This run uses the ASAP7 PDK with modified .lib files. The gates' delay, capacitance and power values were changed, so the results differ from those of the original ASAP7. The other PDK files (.lef, .gds, wire RC) are unchanged.

--- config.mk ---
export PLATFORM = asap7
export DESIGN_NAME = prach_hb1_sched_flat
export DESIGN_NICKNAME = d
export VERILOG_FILES = /design/src/rtl/prach_hb1_sched_if.sv /design/src/rtl/prach_hb1_sched.sv /design/src/flat_wrapper.sv
export SDC_FILE = /design/constraint.sdc
export NUM_CORES = 2
export LEC_CHECK = 0
export BC_NLDM_LIB_FILES = /design/modified/asap7sc7p5t_AO_RVT_FF_nldm_211120.lib /design/modified/asap7sc7p5t_INVBUF_RVT_FF_nldm_220122.lib /design/modified/asap7sc7p5t_OA_RVT_FF_nldm_211120.lib /design/modified/asap7sc7p5t_SIMPLE_RVT_FF_nldm_211120.lib /design/modified/asap7sc7p5t_SEQ_RVT_FF_nldm_220123.lib
export BUFFER_PORTS_ARGS = -buffer_cell BUFx2_ASAP7_75t_R
export CAP_MARGIN = 20
export CORE_MARGIN = 1
export CORE_UTILIZATION = 35
export CORNER = BC
export CTS_BUF_LIST = BUFx2_ASAP7_75t_R BUFx4_ASAP7_75t_R BUFx8_ASAP7_75t_R
export DETAILED_ROUTE_END_ITERATION = 12
export GPL_ROUTABILITY_DRIVEN = 1
export GPL_TIMING_DRIVEN = 0
export HOLD_SLACK_MARGIN = 12.0
export PLACE_DENSITY_LB_ADDON = 0.1
export SYNTH_ARGS = -nofsm -noshare
export SYNTH_HDL_FRONTEND = slang
export SYNTH_SLANG_ARGS = --single-unit
--- constraint.sdc ---
# times in ps, capacitances in fF
create_clock -name clk -period 1845 [get_ports clk]
set_input_delay 369 -clock clk [delete_from_list [all_inputs] [get_ports clk]]
set_output_delay 369 -clock clk [all_outputs]
set_load 10 [all_outputs]
--- src/rtl/prach_hb1_sched_if.sv ---
// Sample and status bundle between the PRACH hb1 input scheduler and its
// neighbours. master drives samples and control, slave is the scheduler.
interface prach_hb1_sched_if #(
  parameter int CHN_WIDTH = 8
);
  // sample input side
  logic signed [15:0]    din_dq;
  logic                  din_dv;
  logic [CHN_WIDTH-1:0]  din_chn;
  logic                  sync_in;
  logic                  clr_sticky;

  // TDM output side toward hb1
  logic signed [15:0]    dout_dp1;
  logic signed [15:0]    dout_dp2;
  logic                  dout_dv;
  logic [CHN_WIDTH-1:0]  dout_chn;
  logic                  sync_out;

  // status
  logic                  underrun;
  logic                  overrun;
  logic [15:0]           underrun_cnt;
  logic [15:0]           overrun_cnt;

  modport master (
    output din_dq, din_dv, din_chn, sync_in, clr_sticky,
    input  dout_dp1, dout_dp2, dout_dv, dout_chn, sync_out,
    input  underrun, overrun, underrun_cnt, overrun_cnt
  );

  modport slave (
    input  din_dq, din_dv, din_chn, sync_in, clr_sticky,
    output dout_dp1, dout_dp2, dout_dv, dout_chn, sync_out,
    output underrun, overrun, underrun_cnt, overrun_cnt
  );
endinterface

--- src/rtl/prach_hb1_sched.sv ---
// PRACH hb1 input scheduler.
// Pairs consecutive samples of each channel (arriving in any channel order)
// into polyphase pairs and presents them to hb1 in a fixed TDM frame, one
// channel slot per clock, channels 0..NUM_CHANNEL-1 repeating. The frame is
// never stretched: a slot without a pending pair is marked invalid and
// flagged as underrun; a pair that overwrites an unissued one flags overrun.
// Optional build macro PRACH_HB1_SCHED_STATUS_EN adds 16-bit saturating
// underrun/overrun event counters; without it the counter ports read 0.
module prach_hb1_sched #(
  parameter int NUM_CHANNEL = 16,
  parameter int CHN_WIDTH   = 8
) (
  input  logic              clk,
  input  logic              rst,
  prach_hb1_sched_if.slave  bus
);

  localparam int                   IDX_W     = (NUM_CHANNEL > 1) ? $clog2(NUM_CHANNEL) : 1;
  localparam logic [IDX_W-1:0]     LAST_SLOT = IDX_W'(NUM_CHANNEL - 1);
  localparam logic [CHN_WIDTH-1:0] NUM_CHN_C = CHN_WIDTH'(NUM_CHANNEL);

  // ---------------------------------------------------------------------
  // Per-channel pairing state
  // ---------------------------------------------------------------------
  logic [NUM_CHANNEL-1:0] phase_r;     // 1: an even sample is staged
  logic [NUM_CHANNEL-1:0] pending_r;   // 1: a full pair waits for its slot
  logic signed [15:0]     stage_r  [NUM_CHANNEL];
  logic signed [15:0]     buf_p1_r [NUM_CHANNEL];
  logic signed [15:0]     buf_p2_r [NUM_CHANNEL];

  // ---------------------------------------------------------------------
  // Slot sequencing state
  // ---------------------------------------------------------------------
  logic [IDX_W-1:0]       slot_r;
  logic [IDX_W-1:0]       slot_nxt_s;
  logic                   first_frame_r;   // underrun masked while set
  logic                   first_frame_nxt_s;

  // ---------------------------------------------------------------------
  // Decisions for the current clock
  // ---------------------------------------------------------------------
  logic [IDX_W-1:0]       din_idx_s;
  logic                   din_ok_s;
  logic                   complete_s;
  logic                   issue_s;
  logic                   underrun_ev_s;
  logic                   overrun_ev_s;

  // ---------------------------------------------------------------------
  // Registered outputs
  // ---------------------------------------------------------------------
  logic signed [15:0]     dout_dp1_r;
  logic signed [15:0]     dout_dp2_r;
  logic                   dout_dv_r;
  logic [CHN_WIDTH-1:0]   dout_chn_r;
  logic                   sync_out_r;
  logic                   underrun_r;
  logic                   overrun_r;

  assign din_idx_s = bus.din_chn[IDX_W-1:0];

  // Slot register and first-frame marker; sync_in restarts the frame at slot 0
  always_ff @(posedge clk or posedge rst) begin
    if (rst) begin
      slot_r        <= '0;
      first_frame_r <= 1'b1;
    end else begin
      slot_r        <= slot_nxt_s;
      first_frame_r <= first_frame_nxt_s;
    end
  end

  // Next slot, and whether the current slot issues a pair or underruns
  always_comb begin
    slot_nxt_s        = slot_r;
    first_frame_nxt_s = first_frame_r;
    issue_s           = 1'b0;
    underrun_ev_s     = 1'b0;
    if (bus.sync_in) begin
      // Restart: pending pairs are being discarded, so nothing is issued
      // and a missing pair is not an underrun.
      slot_nxt_s        = '0;
      first_frame_nxt_s = 1'b1;
    end else begin
      issue_s       = pending_r[slot_r];
      underrun_ev_s = !pending_r[slot_r] && !first_frame_r;
      if (slot_r == LAST_SLOT) begin
        slot_nxt_s        = '0;
        first_frame_nxt_s = 1'b0;
      end else begin
        slot_nxt_s        = slot_r + IDX_W'(1);
        first_frame_nxt_s = first_frame_r;
      end
    end
  end

  // Input qualification: pair completion and overwrite of an unissued pair
  always_comb begin
    din_ok_s     = 1'b0;
    complete_s   = 1'b0;
    overrun_ev_s = 1'b0;
    if (bus.din_dv && (bus.din_chn < NUM_CHN_C)) begin
      din_ok_s = 1'b1;
      if (!bus.sync_in && phase_r[din_idx_s]) begin
        complete_s = 1'b1;
        // A pair leaving through its slot this same clock is not lost.
        overrun_ev_s = pending_r[din_idx_s] &&
                       !(issue_s && (din_idx_s == slot_r));
      end else begin
        complete_s   = 1'b0;
        overrun_ev_s = 1'b0;
      end
    end else begin
      din_ok_s = 1'b0;
    end
  end

  // Per-channel staging, pair buffers, phase and pending bookkeeping
  always_ff @(posedge clk or posedge rst) begin
    if (rst) begin
      phase_r   <= '0;
      pending_r <= '0;
      for (int k = 0; k < NUM_CHANNEL; k++) begin
        stage_r[k]  <= 16'sd0;
        buf_p1_r[k] <= 16'sd0;
        buf_p2_r[k] <= 16'sd0;
      end
    end else if (bus.sync_in) begin
      // Drop partial and pending pairs; a sample arriving now starts fresh.
      phase_r   <= '0;
      pending_r <= '0;
      if (din_ok_s) begin
        stage_r[din_idx_s] <= bus.din_dq;
        phase_r[din_idx_s] <= 1'b1;
      end
    end else begin
      if (issue_s) begin
        pending_r[slot_r] <= 1'b0;
      end
      // Placed after the issue clear so a same-clock completion keeps
      // the channel pending with the new pair.
      if (din_ok_s) begin
        if (complete_s) begin
          buf_p2_r[din_idx_s]  <= stage_r[din_idx_s];
          buf_p1_r[din_idx_s]  <= bus.din_dq;
          phase_r[din_idx_s]   <= 1'b0;
          pending_r[din_idx_s] <= 1'b1;
        end else begin
          stage_r[din_idx_s]   <= bus.din_dq;
          phase_r[din_idx_s]   <= 1'b1;
        end
      end
    end
  end

  // TDM output stage, one clock behind the slot decision
  always_ff @(posedge clk or posedge rst) begin
    if (rst) begin
      dout_dp1_r <= 16'sd0;
      dout_dp2_r <= 16'sd0;
      dout_dv_r  <= 1'b0;
      dout_chn_r <= '0;
      sync_out_r <= 1'b0;
    end else begin
      dout_chn_r <= CHN_WIDTH'(slot_r);
      sync_out_r <= (slot_r == IDX_W'(0));
      if (issue_s) begin
        dout_dp1_r <= buf_p1_r[slot_r];
        dout_dp2_r <= buf_p2_r[slot_r];
        dout_dv_r  <= 1'b1;
      end else begin
        dout_dp1_r <= 16'sd0;
        dout_dp2_r <= 16'sd0;
        dout_dv_r  <= 1'b0;
      end
    end
  end

  // Sticky status flags; a new event in the clearing clock keeps the flag set
  always_ff @(posedge clk or posedge rst) begin
    if (rst) begin
      underrun_r <= 1'b0;
      overrun_r  <= 1'b0;
    end else begin
      underrun_r <= underrun_ev_s | (underrun_r & ~bus.clr_sticky);
      overrun_r  <= overrun_ev_s  | (overrun_r  & ~bus.clr_sticky);
    end
  end

  assign bus.dout_dp1 = dout_dp1_r;
  assign bus.dout_dp2 = dout_dp2_r;
  assign bus.dout_dv  = dout_dv_r;
  assign bus.dout_chn = dout_chn_r;
  assign bus.sync_out = sync_out_r;
  assign bus.underrun = underrun_r;
  assign bus.overrun  = overrun_r;

`ifdef PRACH_HB1_SCHED_STATUS_EN
  logic [15:0] underrun_cnt_r;
  logic [15:0] overrun_cnt_r;

  // Saturating increment: counters hold at all-ones
  function automatic logic [15:0] sat_inc(input logic [15:0] v);
    return (v == 16'hFFFF) ? v : (v + 16'd1);
  endfunction

  // Event counters; clearing clock still records its own event
  always_ff @(posedge clk or posedge rst) begin
    if (rst) begin
      underrun_cnt_r <= 16'd0;
      overrun_cnt_r  <= 16'd0;
    end else if (bus.clr_sticky) begin
      underrun_cnt_r <= {15'd0, underrun_ev_s};
      overrun_cnt_r  <= {15'd0, overrun_ev_s};
    end else begin
      if (underrun_ev_s) begin
        underrun_cnt_r <= sat_inc(underrun_cnt_r);
      end
      if (overrun_ev_s) begin
        overrun_cnt_r <= sat_inc(overrun_cnt_r);
      end
    end
  end

  assign bus.underrun_cnt = underrun_cnt_r;
  assign bus.overrun_cnt  = overrun_cnt_r;
`else
  assign bus.underrun_cnt = 16'd0;
  assign bus.overrun_cnt  = 16'd0;
`endif

endmodule

--- src/flat_wrapper.sv ---
// flat-port wrapper written by rule: the top's interface ports become plain ports
module prach_hb1_sched_flat 
#(
  parameter int NUM_CHANNEL = 16,
  parameter int CHN_WIDTH   = 8
)
  (clk, rst, bus_din_dq, bus_din_dv, bus_din_chn, bus_sync_in, bus_clr_sticky, bus_dout_dp1, bus_dout_dp2, bus_dout_dv, bus_dout_chn, bus_sync_out, bus_underrun, bus_overrun, bus_underrun_cnt, bus_overrun_cnt);
  prach_hb1_sched_if #(.CHN_WIDTH(CHN_WIDTH)) bus_i ();
  input  logic clk;
  input  logic rst;
  input wire logic [$bits(bus_i.din_dq)-1:0] bus_din_dq;
  input wire logic [$bits(bus_i.din_dv)-1:0] bus_din_dv;
  input wire logic [$bits(bus_i.din_chn)-1:0] bus_din_chn;
  input wire logic [$bits(bus_i.sync_in)-1:0] bus_sync_in;
  input wire logic [$bits(bus_i.clr_sticky)-1:0] bus_clr_sticky;
  output wire logic [$bits(bus_i.dout_dp1)-1:0] bus_dout_dp1;
  output wire logic [$bits(bus_i.dout_dp2)-1:0] bus_dout_dp2;
  output wire logic [$bits(bus_i.dout_dv)-1:0] bus_dout_dv;
  output wire logic [$bits(bus_i.dout_chn)-1:0] bus_dout_chn;
  output wire logic [$bits(bus_i.sync_out)-1:0] bus_sync_out;
  output wire logic [$bits(bus_i.underrun)-1:0] bus_underrun;
  output wire logic [$bits(bus_i.overrun)-1:0] bus_overrun;
  output wire logic [$bits(bus_i.underrun_cnt)-1:0] bus_underrun_cnt;
  output wire logic [$bits(bus_i.overrun_cnt)-1:0] bus_overrun_cnt;
  assign bus_i.din_dq = bus_din_dq;
  assign bus_i.din_dv = bus_din_dv;
  assign bus_i.din_chn = bus_din_chn;
  assign bus_i.sync_in = bus_sync_in;
  assign bus_i.clr_sticky = bus_clr_sticky;
  assign bus_dout_dp1 = bus_i.dout_dp1;
  assign bus_dout_dp2 = bus_i.dout_dp2;
  assign bus_dout_dv = bus_i.dout_dv;
  assign bus_dout_chn = bus_i.dout_chn;
  assign bus_sync_out = bus_i.sync_out;
  assign bus_underrun = bus_i.underrun;
  assign bus_overrun = bus_i.overrun;
  assign bus_underrun_cnt = bus_i.underrun_cnt;
  assign bus_overrun_cnt = bus_i.overrun_cnt;
  prach_hb1_sched #(.NUM_CHANNEL(NUM_CHANNEL), .CHN_WIDTH(CHN_WIDTH)) u_core (.clk(clk), .rst(rst), .bus(bus_i));
endmodule
--- asap7_excerpts/config.mk ---
# Some lines of asap7/config.mk
# The design's config.mk overrides what is set with ?=.
export DONT_USE_CELLS          = *x1p*_ASAP7* *xp*_ASAP7*
export DONT_USE_CELLS          += SDF* ICG*
export IO_PLACER_H             ?= M4
export IO_PLACER_V             ?= M5
export PLACE_DENSITY ?= 0.60
export MIN_ROUTING_LAYER       ?= M2
export MIN_CLK_ROUTING_LAYER   ?= M4
export MAX_ROUTING_LAYER       ?= M7
--- asap7_excerpts/tech.lef ---
# Some lines of asap7/lef/asap7_tech_1x_201209.lef
LAYER M1
  TYPE ROUTING ;
  DIRECTION VERTICAL ;
  PITCH 0.036 ;
  WIDTH 0.018 ;
END M1
LAYER M2
  TYPE ROUTING ;
  DIRECTION HORIZONTAL ;
  WIDTH 0.018 ;
  PITCH 0.045 0.036 ;
END M2
LAYER M3
  TYPE ROUTING ;
  DIRECTION VERTICAL ;
  PITCH 0.036 ;
  WIDTH 0.018 ;
END M3
LAYER M4
  TYPE ROUTING ;
  DIRECTION HORIZONTAL ;
  PITCH 0.048 ;
  WIDTH 0.024 ;
END M4
LAYER M5
  TYPE ROUTING ;
  DIRECTION VERTICAL ;
  PITCH 0.048 ;
  WIDTH 0.024 ;
END M5
LAYER M6
  TYPE ROUTING ;
  DIRECTION HORIZONTAL ;
  PITCH 0.064 ;
  WIDTH 0.032 ;
END M6
LAYER M7
  TYPE ROUTING ;
  DIRECTION VERTICAL ;
  PITCH 0.064 ;
  WIDTH 0.032 ;
  TYPE ROUTING ;
  DIRECTION VERTICAL ;
END M7
# Some lines of asap7/lef/asap7sc7p5t_28_R_1x_220121a.lef
SITE asap7sc7p5t
  CLASS CORE ;
  SIZE 0.054 BY 0.270 ;
END asap7sc7p5t
--- asap7_excerpts/setRC.tcl ---
# Some lines of asap7/setRC.tcl
# kohm/um and fF/um, for estimates until the routed wires are extracted.
set_layer_rc -layer M2 -resistance 4.62311E-02 -capacitance 1.84542E-01
set_layer_rc -layer M3 -resistance 3.63251E-02 -capacitance 1.53955E-01
set_layer_rc -layer M4 -resistance 2.03083E-02 -capacitance 1.89434E-01
set_layer_rc -layer M5 -resistance 1.93005E-02 -capacitance 1.71593E-01
set_layer_rc -layer M6 -resistance 1.18619E-02 -capacitance 1.76146E-01
set_layer_rc -layer M7 -resistance 1.25311E-02 -capacitance 1.47030E-01
set_wire_rc -signal -resistance 3.23151E-02 -capacitance 1.73323E-01
set_wire_rc -clock -resistance 5.13971E-02 -capacitance 1.44549E-01
--- asap7_excerpts/modified/cells.lib ---
/* modified .lib: these are not the original PDK's values */
/* Excerpt of the modified library that the flow read. It holds, for a selection of cell families,
   the type with the most total area after synthesis. Some cells of the worst setup path after
   synthesis are included. Delay tables are given for some arcs of that path, cut to the rows and
   columns near its slews and loads. The other tables are samples, cut to their first index points.
   Units and nominal conditions, the same in each file, are given once. Everything else is left out.
   */
/* /design/modified/asap7sc7p5t_AO_RVT_FF_nldm_211120.lib (modified) */
library (asap7sc7p5t_AO_RVT_FF_nldm_211120) {
  delay_model : table_lookup;
  capacitive_load_unit (1,ff);
  leakage_power_unit : "1pW";
  time_unit : "1ps";
  voltage_unit : "1V";
  nom_voltage : 0.77;
  lu_table_template (delay_template_7x7_x1) {
    variable_1 : input_net_transition;
    variable_2 : total_output_net_capacitance;
  }
  cell (AO21x1_ASAP7_75t_R) {
    area : 0.08748;
    leakage_power () {
      value : 75.4539;
    }
    pin (Y) {
      direction : output;
      function : "(A1 * A2) + (B)";
      timing () {
        related_pin : "A1";
        timing_sense : positive_unate;
        timing_type : combinational;
        cell_rise (delay_template_7x7_x1) {
          index_1 ("5, 10");
          index_2 ("0.72, 1.44, 2.88");
          values ( \
            "8.85996, 10.4944, 13.422", \
            "9.49082, 11.128, 14.0517" \
          );
        }
      }
    }
    pin (A1) {
      direction : input;
      capacitance : 0.564207;
    }
    pin (A2) {
      direction : input;
      capacitance : 0.577097;
    }
    pin (B) {
      direction : input;
      capacitance : 0.577361;
    }
  }
}
/* /design/modified/asap7sc7p5t_INVBUF_RVT_FF_nldm_220122.lib (modified) */
library (asap7sc7p5t_INVBUF_RVT_FF_nldm_211120) {
  lu_table_template (delay_template_7x7_x1) {
    variable_1 : input_net_transition;
    variable_2 : total_output_net_capacitance;
  }
  cell (BUFx2_ASAP7_75t_R) {
    area : 0.0729;
    leakage_power () {
      value : 40.0102;
    }
    pin (Y) {
      direction : output;
      function : "A";
    }
    pin (A) {
      direction : input;
      capacitance : 0.490486;
    }
  }
  cell (BUFx4f_ASAP7_75t_R) {
    area : 0.11664;
    pin (Y) {
      direction : output;
      function : "A";
      timing () {
        related_pin : "A";
        timing_sense : positive_unate;
        timing_type : combinational;
        cell_rise (delay_template_7x7_x1) {
          index_1 ("5, 10, 20");
          index_2 ("2.88, 5.76");
          values ( \
            "8.8866, 10.5662", \
            "9.99058, 11.6431", \
            "11.8897, 13.5468" \
          );
        }
      }
    }
    pin (A) {
      direction : input;
      capacitance : 0.926457;
    }
  }
  cell (INVx1_ASAP7_75t_R) {
    area : 0.04374;
    leakage_power () {
      value : 20.5482;
    }
    pin (Y) {
      direction : output;
      function : "!A";
    }
    pin (A) {
      direction : input;
      capacitance : 0.663205;
    }
  }
  cell (INVx2_ASAP7_75t_R) {
    area : 0.05832;
    pin (Y) {
      direction : output;
      function : "!A";
      timing () {
        related_pin : "A";
        timing_sense : negative_unate;
        timing_type : combinational;
        cell_fall (delay_template_7x7_x1) {
          index_1 ("5, 10");
          index_2 ("1.44, 2.88, 5.76");
          values ( \
            "4.25055, 5.8942, 9.10965", \
            "5.30945, 7.31525, 10.5988" \
          );
        }
      }
    }
    pin (A) {
      direction : input;
      capacitance : 1.28084;
    }
  }
}
/* /design/modified/asap7sc7p5t_OA_RVT_FF_nldm_211120.lib (modified) */
library (asap7sc7p5t_OA_RVT_FF_nldm_211120) {
  lu_table_template (delay_template_7x7_x1) {
    variable_1 : input_net_transition;
    variable_2 : total_output_net_capacitance;
  }
  power_lut_template (power_template_7x7_x1) {
    variable_1 : input_transition_time;
    variable_2 : total_output_net_capacitance;
  }
  cell (OA21x2_ASAP7_75t_R) {
    area : 0.10206;
    leakage_power () {
      value : 101.818;
    }
    pin (Y) {
      direction : output;
      function : "(A1 * B) + (A2 * B)";
      timing () {
        related_pin : "A2";
        timing_sense : positive_unate;
        timing_type : combinational;
        cell_rise (delay_template_7x7_x1) {
          index_1 ("5, 10");
          index_2 ("1.44, 2.88, 5.76");
          values ( \
            "12.4757, 14.558, 18.1423", \
            "13.6059, 15.6879, 19.2681" \
          );
        }
      }
      internal_power () {
        related_pin : "B";
        when : "(!A1 * A2)";
        rise_power (power_template_7x7_x1) {
          index_1 ("5, 10");
          index_2 ("1.44, 2.88");
          values ( \
            "0.161403, 0.168872", \
            "0.157017, 0.163991" \
          );
        }
      }
    }
    pin (A1) {
      direction : input;
      capacitance : 0.568888;
    }
    pin (A2) {
      direction : input;
      capacitance : 0.596611;
    }
    pin (B) {
      direction : input;
      capacitance : 0.585415;
    }
  }
}
/* /design/modified/asap7sc7p5t_SIMPLE_RVT_FF_nldm_211120.lib (modified) */
library (asap7sc7p5t_SIMPLE_RVT_FF_nldm_250407) {
  lu_table_template (delay_template_7x7) {
    variable_1 : input_net_transition;
    variable_2 : total_output_net_capacitance;
  }
  power_lut_template (power_template_7x7) {
    variable_1 : input_transition_time;
    variable_2 : total_output_net_capacitance;
  }
  cell (AND3x1_ASAP7_75t_R) {
    area : 0.08748;
    cell_leakage_power : 27.7274;
    leakage_power () {
      value : 27.7274;
    }
    pin (Y) {
      direction : output;
      function : "(A * B * C)";
    }
    pin (A) {
      direction : input;
      capacitance : 0.685988;
    }
    pin (B) {
      direction : input;
      capacitance : 0.643069;
    }
    pin (C) {
      direction : input;
      capacitance : 0.677688;
    }
  }
  cell (AND4x2_ASAP7_75t_R) {
    area : 0.11664;
    pin (Y) {
      direction : output;
      function : "(A * B * C * D)";
      timing () {
        related_pin : "D";
        timing_sense : positive_unate;
        timing_type : combinational;
        cell_rise (delay_template_7x7) {
          index_1 ("5, 10");
          index_2 ("2.88, 5.76");
          values ( \
            "30.4508, 35.9378", \
            "31.0939, 36.579" \
          );
        }
      }
    }
    pin (A) {
      direction : input;
      capacitance : 0.68969;
    }
    pin (B) {
      direction : input;
      capacitance : 0.644324;
    }
    pin (C) {
      direction : input;
      capacitance : 0.641935;
    }
    pin (D) {
      direction : input;
      capacitance : 0.660553;
    }
  }
  cell (NAND2x1_ASAP7_75t_R) {
    area : 0.08748;
    cell_leakage_power : 41.623;
    leakage_power () {
      value : 41.623;
    }
    pin (Y) {
      direction : output;
      function : "(!A) + (!B)";
      timing () {
        related_pin : "A";
        timing_sense : negative_unate;
        timing_type : combinational;
        cell_rise (delay_template_7x7) {
          index_1 ("5, 10, 20");
          index_2 ("0.72, 1.44, 2.88");
          values ( \
            "5.58356, 7.02518, 9.8275", \
            "6.76367, 8.2139, 11.0353", \
            "8.8519, 10.5774, 13.5101" \
          );
        }
      }
      internal_power () {
        related_pin : "B";
        rise_power (power_template_7x7) {
          index_1 ("5, 10, 20");
          index_2 ("0.72, 1.44");
          values ( \
            "0.258992, 0.283162", \
            "0.236216, 0.257186", \
            "0.228164, 0.240709" \
          );
        }
      }
    }
    pin (A) {
      direction : input;
      capacitance : 1.12214;
    }
    pin (B) {
      direction : input;
      capacitance : 1.12377;
    }
  }
  cell (NOR2x1_ASAP7_75t_R) {
    area : 0.08748;
    cell_leakage_power : 25.2301;
    leakage_power () {
      value : 25.2301;
    }
    pin (Y) {
      direction : output;
      function : "(!A * !B)";
    }
    pin (A) {
      direction : input;
      capacitance : 0.936918;
    }
    pin (B) {
      direction : input;
      capacitance : 0.949603;
    }
  }
  cell (NOR2x2_ASAP7_75t_R) {
    area : 0.1458;
    pin (Y) {
      direction : output;
      function : "(!A * !B)";
      timing () {
        related_pin : "B";
        timing_sense : negative_unate;
        timing_type : combinational;
        cell_rise (delay_template_7x7) {
          index_1 ("10, 20");
          index_2 ("1.44, 2.88");
          values ( \
            "7.92917, 10.1543", \
            "9.81297, 12.7604" \
          );
        }
      }
    }
    pin (A) {
      direction : input;
      capacitance : 1.81315;
    }
    pin (B) {
      direction : input;
      capacitance : 1.91486;
    }
  }
  cell (OR3x1_ASAP7_75t_R) {
    area : 0.08748;
    cell_leakage_power : 54.605;
    leakage_power () {
      value : 54.605;
    }
    pin (Y) {
      direction : output;
      function : "(A) + (B) + (C)";
      timing () {
        related_pin : "A";
        timing_sense : positive_unate;
        timing_type : combinational;
        cell_rise (delay_template_7x7) {
          index_1 ("5, 10");
          index_2 ("0.72, 1.44");
          values ( \
            "7.38929, 8.92891", \
            "8.43023, 9.9718" \
          );
        }
      }
    }
    pin (A) {
      direction : input;
      capacitance : 0.529493;
    }
    pin (B) {
      direction : input;
      capacitance : 0.496681;
    }
    pin (C) {
      direction : input;
      capacitance : 0.523477;
    }
  }
  cell (TIEHIx1_ASAP7_75t_R) {
    area : 0.04374;
    cell_leakage_power : 0.761064;
    leakage_power () {
      value : 0.761064;
    }
    pin (H) {
      direction : output;
      function : "1";
    }
  }
  cell (XOR2x2_ASAP7_75t_R) {
    area : 0.16038;
    cell_leakage_power : 140.371;
    leakage_power () {
      value : 140.371;
    }
    pin (Y) {
      direction : output;
      function : "(A * !B) + (!A * B)";
      timing () {
        related_pin : "A";
        timing_sense : non_unate;
        timing_type : combinational;
        cell_rise (delay_template_7x7) {
          index_1 ("5, 10");
          index_2 ("1.44, 2.88");
          values ( \
            "32.3898, 36.0148", \
            "34.4473, 38.0781" \
          );
        }
      }
    }
    pin (A) {
      direction : input;
      capacitance : 0.955993;
    }
    pin (B) {
      direction : input;
      capacitance : 1.03847;
    }
  }
}
/* /design/modified/asap7sc7p5t_SEQ_RVT_FF_nldm_220123.lib (modified) */
library (asap7sc7p5t_SEQ_RVT_FF_nldm_220123) {
  lu_table_template (delay_template_7x7) {
    variable_1 : input_net_transition;
    variable_2 : total_output_net_capacitance;
  }
  power_lut_template (passive_power_template_7x1) {
    variable_1 : input_transition_time;
  }
  cell (DFFASRHQNx1_ASAP7_75t_R) {
    area : 0.37908;
    leakage_power () {
      value : 102.962;
    }
    pin (QN) {
      direction : output;
      function : "IQN";
      timing () {
        related_pin : "CLK";
        timing_sense : non_unate;
        timing_type : rising_edge;
        cell_rise (delay_template_7x7) {
          index_1 ("5, 10, 20");
          index_2 ("0.72, 1.44, 2.88");
          values ( \
            "39.1605, 42.9043, 49.0837", \
            "40.7665, 44.5211, 50.7034", \
            "43.6368, 47.3918, 53.5736" \
          );
        }
      }
    }
    pin (CLK) {
      direction : input;
      capacitance : 0.407553;
      internal_power () {
        when : "(!D * !RESETN * !SETN * !QN)";
        rise_power (passive_power_template_7x1) {
          index_1 ("5, 10, 20");
          values ( \
            "0.270945, 0.267025, 0.263227" \
          );
        }
      }
    }
    pin (D) {
      direction : input;
      capacitance : 0.504977;
    }
    pin (RESETN) {
      direction : input;
      capacitance : 0.650356;
    }
    pin (SETN) {
      direction : input;
      capacitance : 0.943213;
    }
    ff (IQN,IQNN) {
      clear : "!SETN";
      clocked_on : "CLK";
      next_state : "!D";
      preset : "!RESETN";
    }
  }
}
The following results are with the modified .lib, not the original.
# == Cells and area after synthesis, for the excerpt's cell types ==
# synth_cell_usage
lib_cell,n,area_um2
DFFASRHQNx1,845,320.323
OA21x2,627,63.992
NAND2x1,564,49.339
AO21x1,386,33.767
BUFx2,451,32.878
INVx1,566,24.757
OR3x1,247,21.608
AND3x1,243,21.258
NOR2x1,14,1.225
BUFx4f,8,0.933
XOR2x2,4,0.642
AND4x2,5,0.583
INVx2,5,0.292
NOR2x2,2,0.292
TIEHIx1,1,0.044
other types (22),896,99.815
all cells,4864,671.744

# == Cell delays on the worst setup path before layout ==
# OpenSTA, ideal clock, no wires.
# synth_path_start
path_type,input port to flip-flop
input_arrival_ps,369.0
# synth_path_arcs
lib_cell,arc,edges,in_slew_ps,fanout,load_cap_fF,arc_delay_ps
BUFx6f,A->Y,rise->rise,0.0,10,5.64,8.1
INVx2,A->Y,rise->fall,6.5,2,1.42,4.5
BUFx4f,A->Y,fall->fall,5.0,10,4.56,10.1
OA211x2,C->Y,fall->fall,6.5,2,2.44,24.3
NOR2x2,B->Y,fall->rise,11.3,3,2.15,9.3
OA22x2,A1->Y,rise->rise,11.9,1,0.93,14.6
BUFx4f,A->Y,rise->rise,5.9,8,4.87,10.3
AND4x2,D->Y,rise->rise,7.5,8,5.31,35.4
BUFx6f,A->Y,rise->rise,24.9,10,5.94,12.9
OA21x2,A2->Y,rise->rise,7.1,1,0.50,11.6
# synth_capture
arrival_time_ps,510.1
required_ps,1829.6
setup_slack_ps,1319.5

The following results are with the modified .lib, not the original.
==> out/metrics.csv <==
metric;value;unit
setup_tns;0;ps
r2r_start;u_core.slot_r[1];
dr.pass1.iters;6;
drv_cap;0;
ff2ff_path_depth;7;
ir_worst_vdd;0.489;mV
grt_pass1_wl;33.1;mm
drc_errors;0;
ios;105;
setup_viol;0;
cp-start-kind;input pin;
worstPathArrival;648;ps
r2r_end;u_core.bus.dout_dp1[4];
relSlewSlack;8.50;%
core_area;0.00190;sq mm
fin_worst_hold_slack;37.9;ps
drtIter0Drc;1280;
total_power;1.11;mW
final_cell_mix;DFFASRHQNx1 (845), TIEHIx1 (845), OA21x2 (627), INVx1 (565), NAND2x1 (564);
post_drt_wl_per_cell;3.84;um
rrSetupSlack;1588;ps
postCtsHoldBufs;0;
first_global_vias;43600;
cp.required;1922;ps
avgSynthCellArea;0.138;sq um
detail_route.vias_per_cell;8.40;
critPathKind;input pin to asynchronous set/reset pin;
endpoint;u_core.stage_r[230];
final_cells;6414;
cts_buffers;112;
min_period_over_period;31.0;%
io_buffers;63;
postRouteAntennaNets;0;
netlist_instances;4864;
die_x;45.8;um
cp_common_cell;BUFx16f;
status;finished clean;
drive_gt1_share;31.9;%
route.vias.total;53900;
cellPowerDensity;1460;mW/mm^2
grt_setup_unrepaired;false;
crit_chain;BUFx2 > INVx6 > BUFx16f > BUFx16f > BUFx16f;
fp.dieH;45.8;um
finalHoldViolations;0;
timing.final.max_slew_violations;0;
cts_tree;built;
synth_area;672;sq um
syn2layout_area_growth;13.0;%
dieArea;0.00210;sq mm
postSynthRegisterBits;845;
clock_path_buffers;3;
clkSinkCount;845;
rows;161;
clock_latency;58;ps
dpl_cell_area;729;sq um
fin_nets;5957;
post_cts_resized;0;
yosysWarnings;1;
gp_congestion;0.651;
finClkSkew;5.26;ps
routed_wl;24.7;mm
final_util;39.9;%
worstHoldPathType;flip-flop to flip-flop;
stdcell_area;759;sq um
post-cts-setup-buffers;0;
crit_start;rst;
period_minus_slack;571;ps
endpoint_kind;asynchronous set/reset pin;
yosysSeqAreaShare;47.7;%
tightestPinTransition;293;ps
grt-ovfl-total;0;
groute.usage.overall;13.6;%
dp.cells;6217;
path_max_fanout;106;
yosysUniqueCellTypes;37;
pre_cts_ws;1262;ps
place_hpwl;18.0;mm
clkTransAtPathRegs;8;ps
initial_core_util;35.3;%
htree_num_levels;3;
slowest_delay;27;ps
grt_max_degree;107;
leakagePower;294;nW
fin_ws;1274;ps
num_antenna_cells;0;
worst_path_max_delay_cell;BUFx16f;
root_buffer;BUFx8;
fmax;1750;MHz
-- where the power goes --
part / internal, mW / switching (mW)
registers: 0.407 / 0.0112
logic: 0.0682 / 0.155
clock network: 0.232 / 0.235
-- sequential cells by signal, summed over array words and instances, names as in the netlist --
name,flops
u_core.stage_r,256
u_core.pending_r,16
u_core.bus.dout_dp2,16
u_core.bus.sync_out,1
u_core.bus.dout_chn,4
u_core.bus.dout_dp1,16
u_core.bus.dout_dv,1
u_core.slot_r,4
u_core.bus.overrun,1
u_core.buf_p1_r,256
u_core.first_frame_r,1
u_core.buf_p2_r,256
u_core.bus.underrun,1
u_core.phase_r,16
-- cell usage after synthesis (all sizes together) --
master | number | area, sq um
DFFASRHQN | 845 | 320
OA21 | 627 | 64.0
INV | 571 | 25.0
NAND2 | 566 | 49.6
BUF | 541 | 41.4
OA211 | 406 | 47.4
AO21 | 386 | 33.8
AND3 | 247 | 21.8
OR3 | 247 | 21.6
AOI21 | 196 | 22.9
OR4 | 93 | 9.49
AND4 | 55 | 5.69
OR2 | 24 | 2.10
AND2 | 20 | 1.75
NOR2 | 16 | 1.52
OR5 | 4 | 0.467
XOR2 | 4 | 0.642
OA22 | 3 | 0.437
AOI211 | 2 | 0.350
OA33 | 2 | 0.292
OAI22 | 2 | 0.292
AO31 | 1 | 0.233
AO32 | 1 | 0.117
NOR3 | 1 | 0.160
OA31 | 1 | 0.219
TIEHI | 1 | 0.0437
TIELO | 1 | 0.0437
XNOR2 | 1 | 0.160
-- critical path, delay by kind of cell --
family / cells / cell delay, ps
buffers and inverters: 5 / 92
-- cells by family after synthesis --
family / share of synthesized area, %
DFF: 47.7
AOI/OAI and AO/OA: 25.3
other: 0.0130
xor gates and xnor gates: 0.119
buffers and inverters: 9.89
and+or+nand+nor: 17.0
-- cell type report --
type	count	area (sq um)
clock buffers	186	28.9
inverters	571	25.1
tie cells	881	38.5
multi-input cells	2905	285
flip-flops and latches	845	320
repair buffers	71	7.16
fillers	9886	1140
plain buffers	541	41.4
well taps	403	11.8
clock inverters	11	0.714
-- how the worst min path moves through the flow --
stage               cells past startpoint  slack (ps)                 end                from
floorplan                               1          37  u_core.stage_r[55]  u_core.stage_r[55]
global placement                        1          38  u_core.stage_r[57]  u_core.stage_r[57]
finish                                  1          38  u_core.stage_r[51]  u_core.stage_r[51]
CTS                                     1          38  u_core.stage_r[53]  u_core.stage_r[53]
detailed placement                      1          38  u_core.stage_r[53]  u_core.stage_r[53]
global route                            1          39  u_core.stage_r[57]  u_core.stage_r[57]
-- per-layer routing --
layer  up-vias  wire length (um)  track usage [%]
M1       17700                 -                -
M2       32300              9480             32.3
M3        3613             12400             28.7
M4         356              2220             3.28
M5           8               513             2.03
M6           2                 6                0
M7           -                 0                0
Note: power is estimated with default switching activity, not from simulation.
